$ cat src/rtl/timing_decode_unit_if.sv
// Control/status bundle between the instruction control logic and timing_decode_unit.
// Optional sc_wrap_err member present only when SC_WRAP_ERR_EN is defined.
interface timing_decode_unit_if #(
   parameter int SC_W  = 3,
   parameter int OPC_W = 3
);
   logic                  start;
   logic                  halt;
   logic                  sc_clr;
   logic                  dec_en;
   logic [OPC_W-1:0]      ir_opc;
   logic                  ir_i;
   logic [(2**SC_W)-1:0]  T;
   logic [(2**OPC_W)-1:0] D;
   logic                  I;
   logic                  S;
   logic [SC_W-1:0]       sc;
`ifdef SC_WRAP_ERR_EN
   logic                  sc_wrap_err;
`endif

   modport master (
      output start, halt, sc_clr, dec_en, ir_opc, ir_i,
`ifdef SC_WRAP_ERR_EN
      input  sc_wrap_err,
`endif
      input  T, D, I, S, sc
   );

   modport slave (
      input  start, halt, sc_clr, dec_en, ir_opc, ir_i,
`ifdef SC_WRAP_ERR_EN
      output sc_wrap_err,
`endif
      output T, D, I, S, sc
   );
endinterface

$ cat src/rtl/timing_decode_unit.sv
// Timing/opcode decoder: run flag S, sequence counter, one-hot T and registered one-hot D/I.
// Define SC_WRAP_ERR_EN to add the sticky sc_wrap_err flag for an unclr'd counter wrap.
module timing_decode_unit #(
   parameter int SC_W  = 3,
   parameter int OPC_W = 3
) (
   input logic                  clk,
   input logic                  rst,
   timing_decode_unit_if.slave  bus
);
   localparam int T_W   = 2**SC_W;
   localparam int D_W   = 2**OPC_W;
   localparam logic [SC_W-1:0] SC_MAX = '1;

   logic             s_q,   s_nxt;
   logic [SC_W-1:0]  sc_q,  sc_nxt;
   logic [D_W-1:0]   d_q,   d_nxt;
   logic             i_q,   i_nxt;

   // NOTE: every variable written here gets a default first, so no path can infer a latch.
   always_comb begin
      s_nxt  = s_q;
      sc_nxt = '0;
      d_nxt  = d_q;
      i_nxt  = i_q;

      if (bus.halt)
         s_nxt = 1'b0;
      else if (bus.start)
         s_nxt = 1'b1;

      // Counter only advances while running; halt and sc_clr both restart the instruction.
      if (s_q && !bus.halt && !bus.sc_clr)
         sc_nxt = sc_q + 1'b1;

      if (s_q && bus.dec_en) begin
         d_nxt = D_W'(1) << bus.ir_opc;
         i_nxt = bus.ir_i;
      end
   end

   // NOTE: sequential state uses non-blocking assignments so all registers update together.
   always_ff @(posedge clk) begin
      if (rst) begin
         s_q  <= 1'b0;
         sc_q <= '0;
         d_q  <= '0;
         i_q  <= 1'b0;
      end else begin
         s_q  <= s_nxt;
         sc_q <= sc_nxt;
         d_q  <= d_nxt;
         i_q  <= i_nxt;
      end
   end

`ifdef SC_WRAP_ERR_EN
   logic wrap_err_q;

   always_ff @(posedge clk) begin
      if (rst)
         wrap_err_q <= 1'b0;
      else if (s_q && (sc_q == SC_MAX) && !bus.sc_clr && !bus.halt)
         wrap_err_q <= 1'b1;
   end

   assign bus.sc_wrap_err = wrap_err_q;
`endif

   assign bus.T  = s_q ? (T_W'(1) << sc_q) : '0;
   assign bus.D  = d_q;
   assign bus.I  = i_q;
   assign bus.S  = s_q;
   assign bus.sc = sc_q;
endmodule

$ cat src/flat_wrapper.sv
// flat-port wrapper written by rule: the top's interface ports become plain ports
module timing_decode_unit_flat 
#(
   parameter int SC_W  = 3,
   parameter int OPC_W = 3
)
  (clk, rst, bus_start, bus_halt, bus_sc_clr, bus_dec_en, bus_ir_opc, bus_ir_i, bus_T, bus_D, bus_I, bus_S, bus_sc);
  timing_decode_unit_if #(.SC_W(SC_W), .OPC_W(OPC_W)) bus_i ();
  input logic clk;
  input logic rst;
  input wire logic [$bits(bus_i.start)-1:0] bus_start;
  input wire logic [$bits(bus_i.halt)-1:0] bus_halt;
  input wire logic [$bits(bus_i.sc_clr)-1:0] bus_sc_clr;
  input wire logic [$bits(bus_i.dec_en)-1:0] bus_dec_en;
  input wire logic [$bits(bus_i.ir_opc)-1:0] bus_ir_opc;
  input wire logic [$bits(bus_i.ir_i)-1:0] bus_ir_i;
  output wire logic [$bits(bus_i.T)-1:0] bus_T;
  output wire logic [$bits(bus_i.D)-1:0] bus_D;
  output wire logic [$bits(bus_i.I)-1:0] bus_I;
  output wire logic [$bits(bus_i.S)-1:0] bus_S;
  output wire logic [$bits(bus_i.sc)-1:0] bus_sc;
  assign bus_i.start = bus_start;
  assign bus_i.halt = bus_halt;
  assign bus_i.sc_clr = bus_sc_clr;
  assign bus_i.dec_en = bus_dec_en;
  assign bus_i.ir_opc = bus_ir_opc;
  assign bus_i.ir_i = bus_ir_i;
  assign bus_T = bus_i.T;
  assign bus_D = bus_i.D;
  assign bus_I = bus_i.I;
  assign bus_S = bus_i.S;
  assign bus_sc = bus_i.sc;
  timing_decode_unit #(.SC_W(SC_W), .OPC_W(OPC_W)) u_core (.clk(clk), .rst(rst), .bus(bus_i));
endmodule
$ cat config.mk
export PLATFORM = ihp-sg13g2
export DESIGN_NAME = timing_decode_unit_flat
export DESIGN_NICKNAME = d
export VERILOG_FILES = /design/src/rtl/timing_decode_unit_if.sv /design/src/rtl/timing_decode_unit.sv /design/src/flat_wrapper.sv
export SDC_FILE = /design/constraint.sdc
export NUM_CORES = 1
export LEC_CHECK = 0
export ABC_AREA = 1
export BUFFER_PORTS_ARGS = -buffer_cell sg13g2_buf_4
export CAP_MARGIN = 20
export CORE_AREA = 24 24 87 90
export DETAILED_ROUTE_END_ITERATION = 8
export DIE_AREA = 0 0 111 114
export GPL_TIMING_DRIVEN = 1
export PLACE_DENSITY = 0.65
export SLEW_MARGIN = 20
export SYNTH_ARGS = -nofsm -noshare
export SYNTH_HDL_FRONTEND = slang
export SYNTH_SLANG_ARGS = --single-unit
$ cat constraint.sdc
create_clock -name clk -period 1.15 [get_ports clk]
set_clock_uncertainty 0.05 [all_clocks]
set_input_delay 0 -clock clk [delete_from_list [all_inputs] [get_ports clk]]
set_output_delay 0 -clock clk [all_outputs]
set_load 0.005 [all_outputs]
==> flow_summary_export.csv, run 1 <==
group,metric,value,unit
finish,multi_input_comb_area,464,µm²
detailed_routing,drtIter0Drc,42,
floorplan,initial_core_util,0.310,
grt,grt_antenna_before_repair,0,
placement,dp_hpwl,2.31,mm
sta,slew_viol_final,0,
grt,grt-ovfl-total,0,
sta,tns,0,ns
clock_network,cts_tree,"built",
finish,area_growth,53.4,%
clock_network,clk_pin_slew_worst_paths,0.08,ns
detailed_routing,wl_metal4,8,µm
synthesis,ys.flop_type,"dfrbpq_1",
run_status,status,"finished, final reports clean",
worst_setup_path,r2r_setup_slack,0.13,ns
clock_network,cts-htree-levels,1,
detailed_routing,wl_metal2,1.27,mm
detailed_routing,routed_wl,2.68,mm
run,max_cap_viol_count,0,
grt,grt_max_degree,9,
grt,grt_usage,0.0329,
detailed_routing,drtPass1Iterations,4,
worst_setup_path,startpoint,"u_core.bus.S",
floorplan,die_h,114,µm
floorplan,die_x,111,µm
worst_setup_path,r2r_end,"u_core.bus.I",
floorplan,ios,31,
placement,gp_congestion,0.561,
synthesis,synth_common_cells,"nand2_1 (23), dfrbpq_1 (13), a21oi_1 (10)",
sta,grt_setup_unrepaired,"no",
clock_network,ctsHoldBuffers,5,
synthesis,synth_top_area_frac,0.540,
sta,fmax,983,MHz
worst_setup_path,cp-end-kind,"flip-flop",
placement,numPortBuffers,30,
detailed_routing,wl_per_cell,20.8,µm
finish,final_cell_area,1810,µm²
placement,post-place-ws,0.283,ns
worst_setup_path,worstPathRequired,1.16,ns
finish,nNetsFinal,140,
sta,drv_fanout,0,
sta,setup_viol,0,
synthesis,ys_warn_count,1,
clock_network,cts-resized-gates,0,
clock_network,clock_path_buffers,2,
sta,worstMarginPinSlew,0.161,ns
floorplan,taps,0,
worst_setup_path,arrival,1.03,ns
sta,period_share,0.884,
sta,period_minus_slack,1.02,ns
hold_path,hold_class,"in2reg",
synthesis,synth-seq-area-share,0.540,
finish,diodes,0,
worst_setup_path,r2r-start,"u_core.bus.S",
worst_setup_path,reg2reg_depth,3,
synthesis,synth_top_cell_by_area,"dfrbpq_1",
synthesis,synthCells,77,
worst_setup_path,criticalPathCategory,"reg2reg",
clock_network,insertion_delay,0.17,ns
synthesis,synth_most_common_cell,"nand2_1",
power,p_leak,138,nW
worst_setup_path,crit_path_start_kind,"flip-flop",
clock_network,cts_setup_buffers,0,
detailed_routing,drtAntennaViolNets,0,
floorplan,rows,16,
synthesis,ys_types,16,
worst_setup_path,critPathCapture,"u_core.bus.I",
synthesis,synth.top_cells.by_area,"dfrbpq_1 (54%), nand2_1 (14%), a21oi_1 (7.7%), nor2b_1 (4.6%), nor2_1 (3.7%)",
sta,fin_ws,0.133,ns
synthesis,syn_area_per_cell,15.3,µm²
clock_network,cts_sinks,13,
finish,drive_above_1_share,0.287,
clock_network,cts-root-buf,"buf_2",
worst_setup_path,cp_max_fo,7,
power,pwr_density_cell,457,nW/µm²
grt,grt_pass1_vias,678,
synthesis,syn_area,1180,µm²
clock_network,cts-buffers-inserted,3,
floorplan,die_area,12700,µm²
finish,num-fill-cells,224,
synthesis,yosys_register_bits,13,
sta,whs,0.00564,ns
detailed_routing,drc,0,
detailed_routing,wl_metal3,1.41,mm
detailed_routing,via_per_inst,4.86,
detailed_routing,dr_total_vias,627,
grt,grt_first_pass_wirelength,4.44,mm
floorplan,core,3800,µm²
finish,regArea,637,µm²
placement,placed_area,1680,µm²
sta,max_slew_margin,0.936,
sta,hold_violations,0,
power,peakVddDrop,4110,µV
[flip-flops by register name, indices dropped and copies added, names as in the netlist]
signal,flops
u_core.bus.D,8
u_core.bus.I,1
u_core.bus.S,1
u_core.bus.sc,3
[cell usage in the layout (no fill, tap or decap), types with 2 or more instances in the layout]
cell type | Yosys | routed
buf_2 | 0 | 3
nor2_1 | 6 | 6
a21oi_1 | 10 | 10
nand2_1 | 23 | 23
dfrbpq_1 | 13 | 13
buf_1 | 0 | 2
tiehi | 1 | 13
dlygate4sd3_1 | 0 | 6
inv_1 | 6 | 7
nor3_1 | 4 | 4
nor2b_1 | 6 | 6
buf_4 | 1 | 30
[critical path, cell delays in order, from the launching register on]
cell           delay [ns]
dfrbpq_1             0.27
nand3_1              0.10
dlygate4sd3_1        0.40
a21oi_1              0.08
[kinds of logic (layout without fill, tap and decap cells)]
family,count (synthesis),count (layout),share of synthesized area
DFF,13,13,0.540
other,1,13,0.00615
and+or+nand+nor,45,45,0.317
buffers and inverters,8,48,0.0600
AOI/OAI and AO/OA,10,10,0.0769
[metrics by stage]
step | utilization | total power [mW] | instances
2_1_floorplan | - | 0.652 | 89
3_3_place_gp | 0.441 | 0.680 | 119
3_5_place_dp | 0.441 | 0.680 | 119
4_1_cts | 0.471 | 0.831 | 128
5_1_grt | 0.476 | 0.855 | 129
6_report | 0.476 | 0.827 | 129
[worst min-delay path by stage]
stage | start | to | cells past startpoint
final | bus_halt | u_core.bus.sc[2] | 4
after global routing | bus_halt | u_core.bus.sc[2] | 4
after CTS | bus_sc_clr | u_core.bus.sc[2] | 3
after detailed placement | rst | u_core.bus.I | 2
after global placement | rst | u_core.bus.I | 2
after floorplan | bus_start | u_core.bus.S | 2
[routing by layer]
layer | global-route usage | part of all wire
Metal4 | 0 | 0.0030
Metal3 | 0.0577 | 0.52
Metal5 | 0 | 0
Metal2 | 0.0760 | 0.47
[final cells by class]
type / count / share of cell area
clock buffer: 3 / 0.0150
clock inverter: 1 / 0.00301
inverter: 6 / 0.0181
multi-input combinational: 55 / 0.257
sequential: 13 / 0.352
tie: 13 / 0.0522
timing repair buffer: 38 / 0.303
[where the power goes]
part / internal, mW / switching (mW) / total (mW)
combinational: 0.0390 / 0.0256 / 0.0645
sequential: 0.610 / 0.00311 / 0.613
clock: 0.0552 / 0.0936 / 0.149
(Power assumes the default switching activity.)
==> inputs of run 2 (changes only) <==
--- a/config.mk
+++ b/config.mk
@@ -6,13 +6,15 @@
 export NUM_CORES = 1
 export LEC_CHECK = 0
 export ABC_AREA = 1
-export BUFFER_PORTS_ARGS = -buffer_cell sg13g2_buf_4
 export CAP_MARGIN = 20
+export CELL_PAD_IN_SITES_DETAIL_PLACEMENT = 0
+export CELL_PAD_IN_SITES_GLOBAL_PLACEMENT = 2
 export CORE_AREA = 24 24 87 90
 export DETAILED_ROUTE_END_ITERATION = 8
 export DIE_AREA = 0 0 111 114
+export DONT_BUFFER_PORTS = 1
 export GPL_TIMING_DRIVEN = 1
-export PLACE_DENSITY = 0.65
+export PLACE_DENSITY = 0.79
 export SLEW_MARGIN = 20
 export SYNTH_ARGS = -nofsm -noshare
 export SYNTH_HDL_FRONTEND = slang
==> run 2 against run 1 <==
Effect of this change: worst setup slack worse by 0.078 ns; total power fell by 1.2%; sequential power hardly changed; core utilization decreased by 9.3 points; count of clock-buffer cells in the layout stayed put; via count decreased by 15%; critical endpoint is now u_core.bus.S; highest routed layer is now Metal3.
==> flow_summary_export.csv, run 2 (same netlist as run 1, synthesis figures left out) <==
group,metric,value,unit
worst_setup_path,crit_cells,5,
run_status,status,"finished, final reports clean",
placement,place_inst,88,
finish,diodes,0,
hold_path,hold_class,"in2reg",
worst_setup_path,r2r_end,"u_core.bus.S",
detailed_routing,drtIter0Drc,23,
grt,grt_pass1_vias,513,
worst_setup_path,arrival,1.10,ns
placement,gp_congestion,0.532,
finish,final_cell_mix,"nand2_1 (23), dfrbpq_1 (13), tiehi (13)",
grt,grt_max_degree,11,
floorplan,core,3800,µm²
finish,area_growth,23.5,%
finish,num-fill-cells,265,
floorplan,taps,0,
worst_setup_path,cp-end-kind,"flip-flop",
sta,setup_viol,0,
hold_path,hold_depth,2,
worst_setup_path,r2r-start,"u_core.bus.S",
grt,grt_first_pass_wirelength,3.83,mm
worst_setup_path,crit_path_start_kind,"input pin",
worst_setup_path,startpoint,"rst",
floorplan,die_x,111,µm
clock_network,cts-buffers-inserted,3,
worst_setup_path,cp_max_fo,8,
clock_network,cts_tree,"built",
detailed_routing,wl_metal4,0,µm
clock_network,cts-htree-levels,1,
worst_setup_path,critPathBufInv,3,
detailed_routing,highest_layer,"Metal3",
power,pwr_density_cell,560,nW/µm²
sta,hold_violations,0,
floorplan,die_area,12700,µm²
sta,tns,0,ns
floorplan,die_h,114,µm
worst_setup_path,cp_top_family,"buffers and inverters",
sta,worstMarginPinSlew,0.167,ns
placement,dp_hpwl,2.07,mm
worst_setup_path,worstPathRequired,1.15,ns
clock_network,insertion_delay,0.17,ns
placement,numPortBuffers,0,
detailed_routing,routed_wl,2.69,mm
sta,drv_fanout,0,
grt,grt_usage,0.0301,
sta,max_slew_margin,0.933,
worst_setup_path,r2r_setup_slack,0.18,ns
detailed_routing,via_per_inst,5.15,
detailed_routing,drtPass1Iterations,4,
sta,period_minus_slack,1.10,ns
finish,final_cell_area,1460,µm²
worst_setup_path,slowest_delay,0.40,ns
worst_setup_path,reg2reg_depth,3,
grt,grt-ovfl-total,0,
power,peakVddDrop,4440,µV
placement,placed_area,1240,µm²
worst_setup_path,criticalPathCategory,"in2reg",
sta,fmax,913,MHz
sta,period_share,0.953,
worst_setup_path,critPathCapture,"u_core.bus.S",
sta,grt_setup_unrepaired,"no",
finish,drive_above_1_share,0.0769,
floorplan,ios,31,
floorplan,initial_core_util,0.310,
run,max_cap_viol_count,0,
clock_network,clock_path_buffers,2,
clock_network,cts_setup_buffers,0,
worst_setup_path,cp_common_cell,"dlygate4sd3_1",
finish,nNetsFinal,115,
detailed_routing,drc,0,
clock_network,cts_sinks,13,
floorplan,rows,16,
detailed_routing,wl_metal2,1.50,mm
sta,slew_viol_final,0,
clock_network,clk_pin_slew_worst_paths,0.08,ns
detailed_routing,dr_total_vias,536,
worst_setup_path,crit_chain,"dlygate4sd3_1 -> buf_2 -> nor2_2 -> nor2b_1 -> dlygate4sd3_1",
power,p_leak,148,nW
worst_setup_path,worst_path_max_delay_cell,"dlygate4sd3_1",
detailed_routing,wl_per_cell,25.8,µm
detailed_routing,drtAntennaViolNets,0,
clock_network,cts-root-buf,"buf_2",
finish,stdcell_count,104,
finish,final_common_cell,"nand2_1",
grt,grt_antenna_before_repair,0,
detailed_routing,wl_metal3,1.19,mm
finish,largest_reg_flops,8,
[run 2: cell count changes in the layout (fill, tap and decap cells not counted), sizes merged]
cell	before	now
buf	35	5
dlygate4sd3	6	11
[run 2: what timing repair did]
action | 4_1_cts | 5_1_grt
hold buffers | 11 | 0
endpoints found under the setup margin | 0 | 1
endpoints found under the hold margin | 13 | 0
gates resized for setup | 0 | 1
[run 2: worst min path at each step]
stage	from	end	slack, ns
after global routing	rst	u_core.bus.D[7]	0.23
after floorplan	bus_start	u_core.bus.S	0.06
after CTS	bus_ir_i	u_core.bus.I	0.26
after detailed placement	rst	u_core.bus.D[0]	0.01
after global placement	rst	u_core.bus.D[0]	0.009
final	rst	u_core.bus.D[2]	0.23
[run 2: power by group]
group | internal, mW | switching, mW | total (mW)
clock | 0.0552 | 0.0952 | 0.151
sequential | 0.610 | 0.00399 | 0.614
combinational | 0.0295 | 0.0228 | 0.0523
total | 0.694 | 0.122 | 0.817
[run 2: final cells by class]
| cell class | instances | area, µm² | area share |
|---|---|---|---|
| Sequential cell | 13 | 637 | 0.437 |
| Clock inverter | 1 | 5.44 | 0.00374 |
| Clock buffer | 3 | 27.2 | 0.0187 |
| Tie cell | 13 | 94.3 | 0.0648 |
| Multi-Input combinational cell | 55 | 464 | 0.319 |
| Inverter | 6 | 32.7 | 0.0224 |
| Timing Repair Buffer | 13 | 196 | 0.134 |
[run 2: layer usage]
layer	GRT usage	vias to the layer above
Metal5	0	-
Metal4	0	0
Metal3	0.0477	0
Metal2	0.0764	240
Metal1	-	296
[run 2: worst reg2reg max path, stage by stage (launching register included)]
cell and delay [ns]:
dfrbpq_1 0.29, nor2_1 0.08, nor2b_1 0.06, dlygate4sd3_1 0.38
[run 2: stage by stage]
step,power [mW],util,worst slack [ns],hold WS (ns)
6_report,0.817,0.383,0.0546,0.225
2_1_floorplan,0.652,-,0.415,0.0578
5_1_grt,0.845,0.383,0.0124,0.233
3_3_place_gp,0.651,0.325,0.275,0.00906
4_1_cts,0.824,0.381,0.135,0.262
3_5_place_dp,0.651,0.325,0.261,0.0104
==> inputs of run 3 (changes only) <==
--- a/config.mk
+++ b/config.mk
@@ -14,7 +14,7 @@
 export DIE_AREA = 0 0 111 114
 export DONT_BUFFER_PORTS = 1
 export GPL_TIMING_DRIVEN = 1
-export PLACE_DENSITY = 0.79
+export PLACE_DENSITY_LB_ADDON = 0.2
 export SLEW_MARGIN = 20
 export SYNTH_ARGS = -nofsm -noshare
 export SYNTH_HDL_FRONTEND = slang
==> run 3 against run 2 <==
Effect of this change: non-clock buffer count stayed put; register-to-register slack better by 0.02 ns; hold slack worse by 0.22 ns; fmax is 0.79% higher; sequential power hardly changed; die area stayed put; first-iteration DRC count is 8.7% lower; cell count stayed put.
==> flow_summary_export.csv, run 3 (same netlist as run 1, synthesis figures left out) <==
group,metric,value,unit
sta,hold_violations,0,
sta,drv_fanout,0,
run,max_cap_viol_count,0,
clock_network,cts-htree-levels,1,
worst_setup_path,crit_chain,"dlygate4sd3_1 -> buf_1 -> nor2_2 -> nor2b_1 -> dlygate4sd3_1",
grt,grt_first_pass_wirelength,3.99,mm
sta,whs,0.00156,ns
worst_setup_path,worst_path_max_delay_cell,"dlygate4sd3_1",
sta,slew_viol_final,0,
worst_setup_path,r2r_end,"u_core.bus.D[1]",
placement,dp_hpwl,2.08,mm
floorplan,die_x,111,µm
detailed_routing,wl_metal2,1.45,mm
worst_setup_path,critPathBufInv,3,
floorplan,die_h,114,µm
grt,grt_antenna_before_repair,0,
sta,setup_viol,0,
clock_network,cts_tree,"built",
finish,diodes,0,
clock_network,clk_pin_slew_worst_paths,0.08,ns
clock_network,cts_sinks,13,
finish,drive_above_1_share,0.0673,
worst_setup_path,cp_max_fo,8,
detailed_routing,drtIter0Drc,21,
detailed_routing,drtPass1Iterations,2,
clock_network,cts_setup_buffers,0,
worst_setup_path,cp-end-kind,"flip-flop",
floorplan,die_area,12700,µm²
sta,max_slew_margin,0.930,
worst_setup_path,crit_path_start_kind,"input pin",
finish,final_cell_area,1460,µm²
clock_network,cts-buffers-inserted,3,
power,p_leak,150,nW
grt,grt_usage,0.0313,
clock_network,cts-root-buf,"buf_2",
placement,numPortBuffers,0,
floorplan,ios,31,
worst_setup_path,worstPathRequired,1.17,ns
sta,grt_setup_unrepaired,"no",
worst_setup_path,slowest_delay,0.40,ns
floorplan,initial_core_util,0.310,
floorplan,taps,0,
clock_network,clock_path_buffers,2,
clock_network,ctsHoldBuffers,11,
detailed_routing,routed_wl,2.64,mm
worst_setup_path,r2r_setup_slack,0.20,ns
detailed_routing,wl_metal3,1.18,mm
detailed_routing,via_per_inst,5.11,
worst_setup_path,cp_top_family,"buffers and inverters",
floorplan,rows,16,
sta,fmax,920,MHz
detailed_routing,wl_metal4,2,µm
sta,tns,0,ns
worst_setup_path,startpoint,"rst",
placement,placed_area,1240,µm²
worst_setup_path,reg2reg_depth,4,
finish,area_growth,23.4,%
finish,largest_reg_flops,8,
floorplan,core,3800,µm²
finish,final_cell_mix,"nand2_1 (23), dfrbpq_1 (13), tiehi (13)",
clock_network,insertion_delay,0.18,ns
worst_setup_path,critPathCapture,"u_core.bus.S",
detailed_routing,wl_per_cell,25.3,µm
grt,grt_max_degree,11,
worst_setup_path,crit_cells,5,
hold_path,hold_class,"in2reg",
sta,period_share,0.945,
worst_setup_path,criticalPathCategory,"in2reg",
run_status,status,"finished, final reports clean",
sta,period_minus_slack,1.09,ns
finish,final_common_cell,"nand2_1",
finish,nNetsFinal,115,
clock_network,cts-resized-gates,0,
finish,stdcell_count,104,
worst_setup_path,cp_common_cell,"dlygate4sd3_1",
power,peakVddDrop,6800,µV
worst_setup_path,arrival,1.11,ns
detailed_routing,drc,0,
worst_setup_path,r2r-start,"u_core.bus.S",
placement,gp_congestion,0.526,
grt,grt_pass1_vias,532,
placement,place_inst,88,
detailed_routing,dr_total_vias,531,
detailed_routing,drtAntennaViolNets,0,
grt,grt-ovfl-total,0,
finish,utilization,0.383,
sta,worstMarginPinSlew,0.174,ns
power,pwr_density_cell,562,nW/µm²
-- run 3: cell count changes in the layout (fill, tap and decap cells not counted) --
cell | before | now
buf_1 | 1 | 2
buf_2 | 4 | 3
-- run 3: metrics by stage --
step / setup WS (ns) / power (mW)
6_report: 0.0632 / 0.818
5_1_grt: 0.0356 / 0.853
4_1_cts: 0.127 / 0.821
3_5_place_dp: 0.220 / 0.651
3_3_place_gp: 0.250 / 0.651
2_1_floorplan: 0.415 / 0.652
-- run 3: power breakdown --
part / total, mW / internal [mW] / switching, mW
Sequential: 0.614 / 0.610 / 0.00421
Clock: 0.153 / 0.0553 / 0.0977
Combinational: 0.0510 / 0.0292 / 0.0218
Total: 0.818 / 0.694 / 0.124
-- run 3: how the worst min path moves through the flow --
stage	end	slack, ns	depth (start not counted)	from
3_5_place_dp	u_core.bus.D[3]	0.01	1	rst
4_1_cts	u_core.bus.D[3]	0.0006	4	bus_ir_opc[2]
6_report	u_core.bus.D[2]	0.002	4	bus_ir_opc[2]
3_3_place_gp	u_core.bus.D[0]	0.01	1	rst
5_1_grt	u_core.bus.D[2]	0.002	4	bus_ir_opc[2]
2_1_floorplan	u_core.bus.S	0.06	2	bus_start
-- run 3: layout make-up --
cell class	instances	area [µm²]
repair buffers	13	194
fillers	255	2350
inverters	6	32.7
flip-flops and latches	13	637
clock buffers	3	27.2
multi-input cells	55	464
tie cells	13	94.3
clock inverters	1	5.44
-- run 3: worst register-to-register path, stage by stage (launching register included) --
cell	delay, ns
dfrbpq_1	0.30
nand2_2	0.15
nor2b_1	0.16
nand2_1	0.10
a21oi_1	0.07
-- run 3: metal layers --
layer   global-route usage  vias up  share of wire
Metal5                   0        -              0
Metal4                   0        0        0.00076
Metal3              0.0469        2           0.45
Metal2              0.0833      233           0.55
Metal1                   -      296              -
